### src/rtl/riscv_pkg.sv
// -----------------------------------------------------------------------------
// riscv_pkg
// Shared types and constants for the RV32I core control path.
//   pc_sel_t     : next-PC source select driven by the execute stage
//   seq_state_t  : pc_sequencer FSM states
//   trap_cause_t : trap cause codes reported on trap_cause_o
//   INSTR_BYTES  : size of one instruction word in bytes
// -----------------------------------------------------------------------------
package riscv_pkg;

    localparam int unsigned INSTR_BYTES = 4;

    typedef enum logic [1:0] {
        PC_SEQ    = 2'd0,
        PC_BRANCH = 2'd1,
        PC_JUMP   = 2'd2,
        PC_RSVD   = 2'd3
    } pc_sel_t;

    typedef enum logic [1:0] {
        S_FETCH = 2'd0,
        S_EXEC  = 2'd1,
        S_TRAP  = 2'd2,
        S_HALT  = 2'd3
    } seq_state_t;

    typedef enum logic [1:0] {
        TRAP_NONE     = 2'd0,
        TRAP_MISALIGN = 2'd1,
        TRAP_FETCH_TO = 2'd2
    } trap_cause_t;

    // A target is legal only if it is word aligned.
    function automatic logic is_misaligned(input logic [31:0] addr);
        return addr[1:0] != 2'b00;
    endfunction

endpackage

### src/rtl/next_pc_mux.sv
// -----------------------------------------------------------------------------
// next_pc_mux
// Combinational next-PC candidate select plus alignment check.
// Ports:
//   pc_i        : current PC
//   sel_i       : next-PC source (pc_sel_t encoding; reserved behaves as SEQ)
//   branch_pc_i : resolved next PC from the branch unit
//   jump_pc_i   : target from the JAL/JALR unit
//   cand_o      : selected candidate next PC
//   misalign_o  : candidate is not word aligned
// -----------------------------------------------------------------------------
module next_pc_mux
    import riscv_pkg::*;
(
    input  logic [31:0] pc_i,
    input  logic [1:0]  sel_i,
    input  logic [31:0] branch_pc_i,
    input  logic [31:0] jump_pc_i,
    output logic [31:0] cand_o,
    output logic        misalign_o
);

    always_comb begin
        case (pc_sel_t'(sel_i))
            PC_BRANCH: cand_o = branch_pc_i;
            PC_JUMP:   cand_o = jump_pc_i;
            // Sequential and reserved both fall through to pc+4 (wraps mod 2^32).
            default:   cand_o = pc_i + 32'(INSTR_BYTES);
        endcase
        misalign_o = is_misaligned(cand_o);
    end

endmodule

### src/rtl/pc_sequencer.sv
// -----------------------------------------------------------------------------
// pc_sequencer
// Owns the architectural PC and walks each instruction through
// fetch -> execute -> PC update, with trap and halt handling.
// Ports:
//   clk, rst_n          : clock (rising edge), async active-low reset
//   imem_req_o          : instruction fetch request
//   imem_addr_o         : fetch address (always equal to pc_o)
//   imem_ack_i          : fetch data valid this cycle
//   imem_rdata_i        : fetched instruction word
//   pc_o                : current instruction address
//   instr_o             : latched instruction word
//   instr_valid_o       : instr_o/pc_o valid for execute
//   exec_done_i         : execute finished; next-PC inputs valid this cycle
//   next_pc_sel_i       : 0 SEQ, 1 BRANCH, 2 JUMP, 3 reserved (as SEQ)
//   branch_pc_i         : branch unit next PC
//   jump_pc_i           : jump unit target
//   halt_req_i          : stop after the current instruction
//   halted_o            : core stopped
//   trap_o              : one-cycle trap pulse
//   trap_cause_o        : 0 none, 1 misaligned target, 2 fetch timeout
//   trap_addr_o         : offending target or timed-out pc
//   retire_cnt_o        : retired instruction count (wraps)
// -----------------------------------------------------------------------------
module pc_sequencer
    import riscv_pkg::*;
#(
    parameter logic [31:0] RESET_PC    = 32'h0000_0000,
    parameter logic [31:0] TRAP_VEC    = 32'h0000_0100,
    parameter int unsigned ACK_TIMEOUT = 15
) (
    input  logic        clk,
    input  logic        rst_n,
    output logic        imem_req_o,
    output logic [31:0] imem_addr_o,
    input  logic        imem_ack_i,
    input  logic [31:0] imem_rdata_i,
    output logic [31:0] pc_o,
    output logic [31:0] instr_o,
    output logic        instr_valid_o,
    input  logic        exec_done_i,
    input  logic [1:0]  next_pc_sel_i,
    input  logic [31:0] branch_pc_i,
    input  logic [31:0] jump_pc_i,
    input  logic        halt_req_i,
    output logic        halted_o,
    output logic        trap_o,
    output logic [1:0]  trap_cause_o,
    output logic [31:0] trap_addr_o,
    output logic [31:0] retire_cnt_o
);

    // Wait-counter value on the last permitted request cycle without ack.
    localparam logic [7:0] WaitLast = 8'(ACK_TIMEOUT - 1);

    seq_state_t  state_q, state_d;
    logic [31:0] pc_q, pc_d;
    logic [31:0] instr_q, instr_d;
    logic        valid_q, valid_d;
    logic [7:0]  wait_q, wait_d;
    trap_cause_t cause_q, cause_d;
    logic [31:0] taddr_q, taddr_d;
    logic [31:0] retire_q, retire_d;
    logic        req_q, req_d;
    logic        halted_q, halted_d;
    logic        trap_q, trap_d;

    logic [31:0] cand;
    logic        cand_misalign;

    next_pc_mux u_next_pc_mux (
        .pc_i        (pc_q),
        .sel_i       (next_pc_sel_i),
        .branch_pc_i (branch_pc_i),
        .jump_pc_i   (jump_pc_i),
        .cand_o      (cand),
        .misalign_o  (cand_misalign)
    );

    always_comb begin
        state_d  = state_q;
        pc_d     = pc_q;
        instr_d  = instr_q;
        valid_d  = valid_q;
        wait_d   = wait_q;
        cause_d  = cause_q;
        taddr_d  = taddr_q;
        retire_d = retire_q;

        case (state_q)
            S_FETCH: begin
                // Straight out of reset the request is still low: this cycle only
                // raises it, so an ack seen now is not a response to anything.
                if (req_q) begin
                    if (imem_ack_i) begin
                        instr_d = imem_rdata_i;
                        valid_d = 1'b1;
                        wait_d  = 8'd0;
                        state_d = S_EXEC;
                    end else if (wait_q == WaitLast) begin
                        cause_d = TRAP_FETCH_TO;
                        taddr_d = pc_q;
                        wait_d  = 8'd0;
                        state_d = S_TRAP;
                    end else begin
                        wait_d = wait_q + 8'd1;
                    end
                end
            end
            S_EXEC: begin
                if (exec_done_i) begin
                    valid_d = 1'b0;
                    if (cand_misalign) begin
                        cause_d = TRAP_MISALIGN;
                        taddr_d = cand;
                        state_d = S_TRAP;
                    end else begin
                        pc_d     = cand;
                        retire_d = retire_q + 32'd1;
                        state_d  = halt_req_i ? S_HALT : S_FETCH;
                    end
                end
            end
            S_TRAP: begin
                pc_d    = TRAP_VEC;
                state_d = halt_req_i ? S_HALT : S_FETCH;
            end
            S_HALT: begin
                if (!halt_req_i) begin
                    state_d = S_FETCH;
                end
            end
            default: state_d = S_FETCH;
        endcase

        // Status outputs are registered copies of the state being entered.
        req_d    = (state_d == S_FETCH);
        halted_d = (state_d == S_HALT);
        trap_d   = (state_d == S_TRAP);
    end

    always_ff @(posedge clk or negedge rst_n) begin
        if (!rst_n) begin
            state_q  <= S_FETCH;
            pc_q     <= RESET_PC;
            instr_q  <= 32'd0;
            valid_q  <= 1'b0;
            wait_q   <= 8'd0;
            cause_q  <= TRAP_NONE;
            taddr_q  <= 32'd0;
            retire_q <= 32'd0;
            req_q    <= 1'b0;
            halted_q <= 1'b0;
            trap_q   <= 1'b0;
        end else begin
            state_q  <= state_d;
            pc_q     <= pc_d;
            instr_q  <= instr_d;
            valid_q  <= valid_d;
            wait_q   <= wait_d;
            cause_q  <= cause_d;
            taddr_q  <= taddr_d;
            retire_q <= retire_d;
            req_q    <= req_d;
            halted_q <= halted_d;
            trap_q   <= trap_d;
        end
    end

    assign imem_req_o    = req_q;
    assign imem_addr_o   = pc_q;
    assign pc_o          = pc_q;
    assign instr_o       = instr_q;
    assign instr_valid_o = valid_q;
    assign halted_o      = halted_q;
    assign trap_o        = trap_q;
    assign trap_cause_o  = cause_q;
    assign trap_addr_o   = taddr_q;
    assign retire_cnt_o  = retire_q;

endmodule

### config.mk
export PLATFORM = asap7
export DESIGN_NAME = pc_sequencer
export DESIGN_NICKNAME = d
export VERILOG_FILES = /design/src/rtl/riscv_pkg.sv /design/src/rtl/next_pc_mux.sv /design/src/rtl/pc_sequencer.sv
export SDC_FILE = /design/constraint.sdc
export NUM_CORES = 1
export LEC_CHECK = 0
export BUFFER_PORTS_ARGS = -buffer_cell BUFx2_ASAP7_75t_R
export CAP_MARGIN = 20
export CORE_MARGIN = 2
export CORE_UTILIZATION = 58
export CORNER = TC
export CTS_CLUSTER_DIAMETER = 5
export DETAILED_ROUTE_END_ITERATION = 6
export GPL_ROUTABILITY_DRIVEN = 1
export GPL_TIMING_DRIVEN = 0
export MAX_ROUTING_LAYER = M5
export PLACE_DENSITY = 0.95
export SYNTH_ARGS = -nofsm -noshare
export SYNTH_HDL_FRONTEND = slang
export SYNTH_SLANG_ARGS = --single-unit
export TNS_END_PERCENT = 20
### constraint.sdc
# times in ps, capacitances in fF
create_clock -name clk -period 896 [get_ports clk]
set_input_delay 44.8 -clock clk [delete_from_list [all_inputs] [get_ports clk]]
set_output_delay 44.8 -clock clk [all_outputs]
set_load 5 [all_outputs]
==> reports/results.tsv, run 1 <==
metric	value	unit
grt_use_total	0.156	
seqPwrFrac	0.300	
fin_skew	6.40	ps
cts_tree	built	
drt_first_pass_iters	4	
routed.top_layer	M5	
layout.nets	1376	
crit_fanout	10	
crit_required	960	ps
synthAdderAreaFrac	0	
num_antenna_cells	0	
initial_core_util	0.600	
final_common_cell	BUFx2	
synth_cells	807	
ios	269	
vias_per_cell	7.15	
cts_resized	0	
cts_buffer_depth	2	
yosys.area_share.simple	0.155	
fillers	863	
preCtsSetupSlack	503	ps
syn-cell-area	116	um2
slew_violations	0	
h-tree-depth	4	
synth_area_per_cell	0.144	um2
post_drt_wl_per_cell	2.42	um
p_int	0.569	mW
fin_cells	1387	
holdWs	2.62	ps
arrival	469	ps
period_minus_slack	406	ps
synth_seq_cells	144	
setup_ws	490	ps
path_cells	OR5x1 > OR4x1 > BUFx3 > OR4x1 > OA21x2 > OA21x2 > NOR3x1 > AO221x2	
wl_m3	1570	um
min_path_type	input pin to register	
hpwl	2600	um
fp.dieArea	329	um2
cts_hold_buf	35	
max_slew.worst_pin.slew	131	ps
grt_max_degree	56	
synth_compound_area_frac	0.210	
async_flop_share	1.00	
setup_viol	0	
critPathLaunchType	register	
drt-initial-drc-count	287	
drc	0	
final_cell_mix	BUFx2, INVx1, DFFASRHQNx1, TIEHIx1, AO21x1	
crit_slowest_cell	DFFASRHQNx1	
period_share	0.453	
pwr-share-clk	0.171	
drv_cap	0	
core	193	um2
die_height	18.1	um
rows	51	
criticalPathCategory	register to register	
status	completed	
slew_headroom	0.592	
dr_wl_m4	511	um
chipWidth	18.1	um
synth_comb_area_leader	compound AO/OA/AOI/OAI gates	
p_comb_frac	0.529	
ir_drop	0.00226	V
clk_latency	85	ps
grt_pass1_vias	9093	
ys_warn_count	1	
ant_nets	0	
end_kind	register	
setup_tns	0	ps
max_freq	2.47	GHz
rsz0062_at_grt	no	
root_buffer	BUFx4	
p_switching	0.470	mW
p_per_area	6770	mW/mm2
clock-sinks	144	
wirelength	3350	um
clk_pin_slew_worst_paths	17	ps
synth-seq-area-share	0.471	
drt-m2-wl	1010	um
dpl.cell_count	1320	
p_leak	112	nW
synthFlopType	DFFASRHQNx1	
power.share.switching	0.452	
num_vias	9911	
cts_setup_buffers	0	
grt_overflow	0	
p_total	1.04	mW
synth_xor_area_frac	0.0641	
hold_violations	0	
yosysUniqueCellTypes	40	
io_buffers	266	
grt_pass1_wl	4980	um
gp_congestion	0.646	
area_growth	32.4	%
drive_gt1_frac	0.405	
cpPeakStageDelay	73	ps
numCtsBuffers	17	
==> critical path: cells and delay by family (launching register included) <==
family | cells | cell delay (ps)
buffers and inverters | 1 | 35
AOI/OAI and AO/OA | 3 | 83
and+or+nand+nor | 4 | 190
DFF | 1 | 73
==> layout make-up <==
cell class,instances,area [um2],area share
clock buffer,19,3.75,0.0244
inverter,146,6.40,0.0417
tie,144,6.30,0.0410
sequential,144,54.6,0.356
multi-input combinational,446,49.7,0.324
buffer,70,5.23,0.0341
tap,102,2.97,0.0194
timing repair buffer,304,22.9,0.149
clock inverter,12,1.66,0.0108
==> cells in the mapped netlist (7+ instances only) <==
| cell | instances | area [um2] |
|---|---|---|
| INVx1 | 145 | 6.34 |
| DFFASRHQNx1 | 144 | 54.6 |
| AO21x1 | 65 | 5.69 |
| BUFx2 | 65 | 4.74 |
| AND3x1 | 64 | 5.60 |
| XNOR2x2 | 40 | 6.42 |
| AO22x1 | 33 | 4.33 |
| OR3x1 | 29 | 2.54 |
| AO221x1 | 23 | 3.35 |
| OA21x2 | 23 | 2.35 |
| OR4x1 | 22 | 2.25 |
| NAND2x1 | 20 | 1.75 |
| AND2x2 | 18 | 1.57 |
| OAI22x1 | 17 | 2.48 |
| OR2x2 | 15 | 1.31 |
| NOR2x1 | 14 | 1.22 |
| OAI21x1 | 14 | 1.63 |
| OR5x1 | 7 | 0.816 |
==> sequential cells by signal, summed over array words and instances (netlist names) <==
| signal | cells |
|---|---|
| retire_cnt_o | 32 |
| instr_o | 32 |
| imem_addr_o | 32 |
| trap_addr_o | 32 |
| wait_q | 8 |
| state_q | 2 |
| imem_req_o | 1 |
| trap_cause_o | 2 |
| halted_o | 1 |
| instr_valid_o | 1 |
| trap_o | 1 |
==> stage by stage <==
stage | area [um2] | util
2_1_floorplan | 122 | -
3_3_place_gp | 145 | 0.748
3_5_place_dp | 145 | 0.752
4_1_cts | 153 | 0.794
5_1_grt | 154 | 0.794
6_report | 154 | 0.794
==> path summary, 6_finish.rpt <==
| check | from | endpoint | slack [ps] | cells past startpoint |
|---|---|---|---|---|
| max | imem_addr_o[5]$_DFFE_PN0P_ | trap_addr_o[14]$_DFFE_PN0P_ | 490 | 8 |
| min | branch_pc_i[24] | imem_addr_o[24]$_DFFE_PN0P_ | 3 | 4 |
| max reg2reg | imem_addr_o[5]$_DFFE_PN0P_ | trap_addr_o[14]$_DFFE_PN0P_ | 490 | 8 |
| min reg2reg | imem_addr_o[30]$_DFFE_PN0P_ | imem_addr_o[30]$_DFFE_PN0P_ | 67 | 1 |
| max in group asynchronous | rst_n | instr_o[10]$_DFFE_PN0P_ | 789 | 4 |
| min in group asynchronous | rst_n | trap_o$_DFF_PN0_ | 5 | 3 |
==> layer usage <==
| metal | track usage | vias to the layer above |
|---|---|---|
| M1 | - | 3504 |
| M2 | 0.253 | 5213 |
| M4 | 0.0474 | 208 |
| M6 | - | 0 |
| M5 | 0.0500 | 0 |
| M3 | 0.239 | 986 |
| M7 | - | - |
==> power groups by stage <==
stage	logic [mW]	registers, mW	clock network [mW]
after detailed placement	0.544	0.314	0
after global placement	0.536	0.313	0
after global routing	0.569	0.315	0.184
final	0.550	0.311	0.178
after CTS	0.549	0.311	0.178
after floorplan	0.397	0.307	0
==> kinds of logic (layout without fill, tap and decap cells) <==
family	after synthesis	in the layout
other cells	1	144
buf+inv	216	551
simple gates	196	196
flops	144	144
xor+xnor	46	46
compound gates	204	204
(Power assumes the default switching activity.)
==> run 2: changes to the inputs <==
--- a/config.mk
+++ b/config.mk
@@ -8,14 +8,14 @@
 export BUFFER_PORTS_ARGS = -buffer_cell BUFx2_ASAP7_75t_R
 export CAP_MARGIN = 20
 export CORE_MARGIN = 2
-export CORE_UTILIZATION = 58
+export CORE_UTILIZATION = 54
 export CORNER = TC
 export CTS_CLUSTER_DIAMETER = 5
 export DETAILED_ROUTE_END_ITERATION = 6
 export GPL_ROUTABILITY_DRIVEN = 1
 export GPL_TIMING_DRIVEN = 0
 export MAX_ROUTING_LAYER = M5
-export PLACE_DENSITY = 0.95
+export PLACE_DENSITY = 0.92
 export SYNTH_ARGS = -nofsm -noshare
 export SYNTH_HDL_FRONTEND = slang
 export SYNTH_SLANG_ARGS = --single-unit
==> constraint.sdc (replaced) <==
# times in ps, capacitances in fF
create_clock -name clk -period 400 [get_ports clk]
set_input_delay 20 -clock clk [delete_from_list [all_inputs] [get_ports clk]]
set_output_delay 20 -clock clk [all_outputs]
set_load 5 [all_outputs]
==> reports/results.tsv, run 2 (synthesis results as in run 1) <==
metric	value	unit	change
status	finished with violations		was completed
arrival	462	ps	was 469 ps
rows	53		was 51
grt_pass1_wl	5640	um	was 4980 um
r2r_start	imem_addr_o[11]$_DFFE_PN0P_		was imem_addr_o[5]$_DFFE_PN0P_
seqPwrFrac	0.288		was 0.300
gp_congestion	0.678		was 0.646
routed.top_layer	M5		unchanged
num_antenna_cells	0		unchanged
die_height	18.7	um	was 18.1 um
core	209	um2	was 193 um2
h-tree-depth	4		unchanged
min_path_type	input pin to register		unchanged
period_minus_slack	400	ps	was 406 ps
path_cells	OR5x2 > OR5x1 > OR3x2 > BUFx6f > OA21x2 > OA21x2 > BUFx2 > OAI22x1		was OR5x1 > OR4x1 > BUFx3 > OR4x1 > OA21x2 > OA21x2 > NOR3x1 > AO221x2
rsz0062_at_grt	yes		was no
clock-sinks	144		unchanged
p_switching	1.11	mW	was 0.470 mW
criticalPathCategory	register to register		unchanged
fp.dieArea	348	um2	was 329 um2
cts_tree	built		unchanged
initial_core_util	0.556		was 0.600
ios	269		unchanged
ir_drop	0.00573	V	was 0.00226 V
power.share.switching	0.458		was 0.452
critPathTopFamily	simple AND/OR/NAND/NOR gates		unchanged
final_common_cell	BUFx2		unchanged
period_share	1.00		was 0.453
setup_viol	1		was 0
p_comb_frac	0.543		was 0.529
min-delay-start	imem_rdata_i[4]		was branch_pc_i[24]
cp_common_cell	OA21x2		
finalInstanceArea	165	um2	was 154 um2
root_buffer	BUFx4		unchanged
reg2reg_to	imem_addr_o[29]$_DFFE_PN0P_		was trap_addr_o[14]$_DFFE_PN0P_
drt_first_pass_iters	4		unchanged
slew_headroom	0.490		was 0.592
max_freq	2.50	GHz	was 2.47 GHz
grt_use_total	0.168		was 0.156
worstRegToRegCells	8		unchanged
drt-initial-drc-count	273		was 287
numCtsBuffers	17		unchanged
vias_per_cell	7.21		was 7.15
pwr-share-clk	0.168		was 0.171
num_vias	11100		was 9,911
clk_pin_slew_worst_paths	18	ps	was 17 ps
fin_cells	1533		was 1,387
layout.nets	1517		was 1,376
hold_depth	5		was 4
end_kind	register		unchanged
cpPeakStageDelay	81	ps	was 73 ps
wirelength	3900	um	was 3350 um
drive_gt1_frac	0.465		was 0.405
post_drt_wl_per_cell	2.54	um	was 2.42 um
drc	0		unchanged
drt-m2-wl	1060	um	was 1010 um
hold_violations	0		unchanged
chipWidth	18.7	um	was 18.1 um
clk_latency	86	ps	was 85 ps
fillers	827		was 863
setup_ws	-0.457	ps	was 490 ps
p_per_area	14700	mW/mm2	was 6770 mW/mm2
critPathLaunchType	register		unchanged
p_int	1.31	mW	was 0.569 mW
placed_cell_area	146	um2	was 145 um2
ant_nets	0		unchanged
violations	negative setup slack		
area_growth	42.3	%	was 32.4%
worstPathBufferInverterCount	2		was 1
dpl.cell_count	1324		was 1,320
max_slew.worst_pin.slew	163	ps	was 131 ps
dr_wl_m4	698	um	was 511 um
crit_required	461	ps	was 960 ps
p_leak	124	nW	was 112 nW
grt_max_degree	58		was 56
grt_pass1_vias	10100		was 9,093
crit_fanout	10		unchanged
final_cell_mix	BUFx2, INVx1, DFFASRHQNx1, TIEHIx1, AO21x1		unchanged
fin_skew	7.23	ps	was 6.40 ps
drv_cap	0		unchanged
hpwl	2610	um	was 2600 um
holdPathEnd	instr_o[4]$_DFFE_PN0P_		was imem_addr_o[24]$_DFFE_PN0P_
grt_overflow	0		unchanged
io_buffers	266		unchanged
crit_slowest_cell	DFFASRHQNx1		unchanged
r2r_slack	-0.5	ps	was 490 ps
cts_buffer_depth	2		unchanged
slew_violations	0		unchanged
wl_m3	1810	um	was 1570 um
-- run 2: worst register-to-register path, delay by kind of cell (launching register included) --
family	cells	stage delay, ps
AND/OR/NAND/NOR	3	176
flip-flops	1	81
buffers and inverters	2	51
AO/OA/AOI/OAI	3	68
-- run 2: area by class of cell --
type / count / area, um2 / share of cell area
Sequential cell: 144 / 54.6 / 0.331
Multi-Input combinational cell: 446 / 49.7 / 0.301
Timing Repair Buffer: 445 / 33.3 / 0.202
Inverter: 146 / 6.42 / 0.0389
Tie cell: 144 / 6.30 / 0.0382
Buffer: 70 / 5.25 / 0.0318
Clock buffer: 19 / 3.62 / 0.0219
Tap cell: 106 / 3.09 / 0.0187
Clock inverter: 13 / 2.65 / 0.0161
-- run 2: how the worst max path moves through the flow --
stage,startpoint,to,slack [ps],cells after the start
floorplan,imem_addr_o[5]$_DFFE_PN0P_,trap_addr_o[14]$_DFFE_PN0P_,28,8
global placement,imem_addr_o[5]$_DFFE_PN0P_,trap_addr_o[13]$_DFFE_PN0P_,5,8
detailed placement,imem_addr_o[5]$_DFFE_PN0P_,trap_addr_o[13]$_DFFE_PN0P_,3,8
CTS,state_q[1]$_DFF_PN0_,trap_addr_o[14]$_DFFE_PN0P_,1,8
global route,imem_addr_o[11]$_DFFE_PN0P_,imem_addr_o[29]$_DFFE_PN0P_,-2,8
finish,imem_addr_o[11]$_DFFE_PN0P_,imem_addr_o[29]$_DFFE_PN0P_,-0.5,8
-- run 2: metrics by stage --
step	power [mW]	util	hold WS, ps	setup TNS [ps]	setup WS (ps)
6_report	2.42	0.791	3.28	-0.457	-0.457
3_5_place_dp	1.92	0.698	42.2	0	2.79
3_3_place_gp	1.91	0.694	47.6	0	5.04
2_1_floorplan	1.58	-	-1.16	0	28.4
4_1_cts	2.38	0.785	0.126	0	1.49
5_1_grt	2.48	0.791	1.10	-4.87	-2.50
-- run 2: routing by layer --
| metal | up-vias | GRT usage |
|---|---|---|
| M6 | 0 | - |
| M5 | 0 | 0.0614 |
| M7 | - | - |
| M1 | 3785 | - |
| M3 | 1329 | 0.256 |
| M4 | 247 | 0.0620 |
| M2 | 5689 | 0.256 |
-- run 2: timing repair --
item / CTS / global route
pin swaps: 0 / 1
endpoints found under the setup margin: 2 / 25
hold buffers: 163 / 4
setup buffers: 1 / 9
resized for setup: 0 / 3
endpoints found under the hold margin: 113 / 4
-- run 2: power by group through the flow --
stage | clock (mW) | combinational [mW] | sequential [mW]
2_1_floorplan | 0 | 0.890 | 0.688
3_5_place_dp | 0 | 1.22 | 0.704
3_3_place_gp | 0 | 1.21 | 0.700
5_1_grt | 0.421 | 1.36 | 0.705
6_report | 0.408 | 1.32 | 0.699
4_1_cts | 0.407 | 1.27 | 0.694
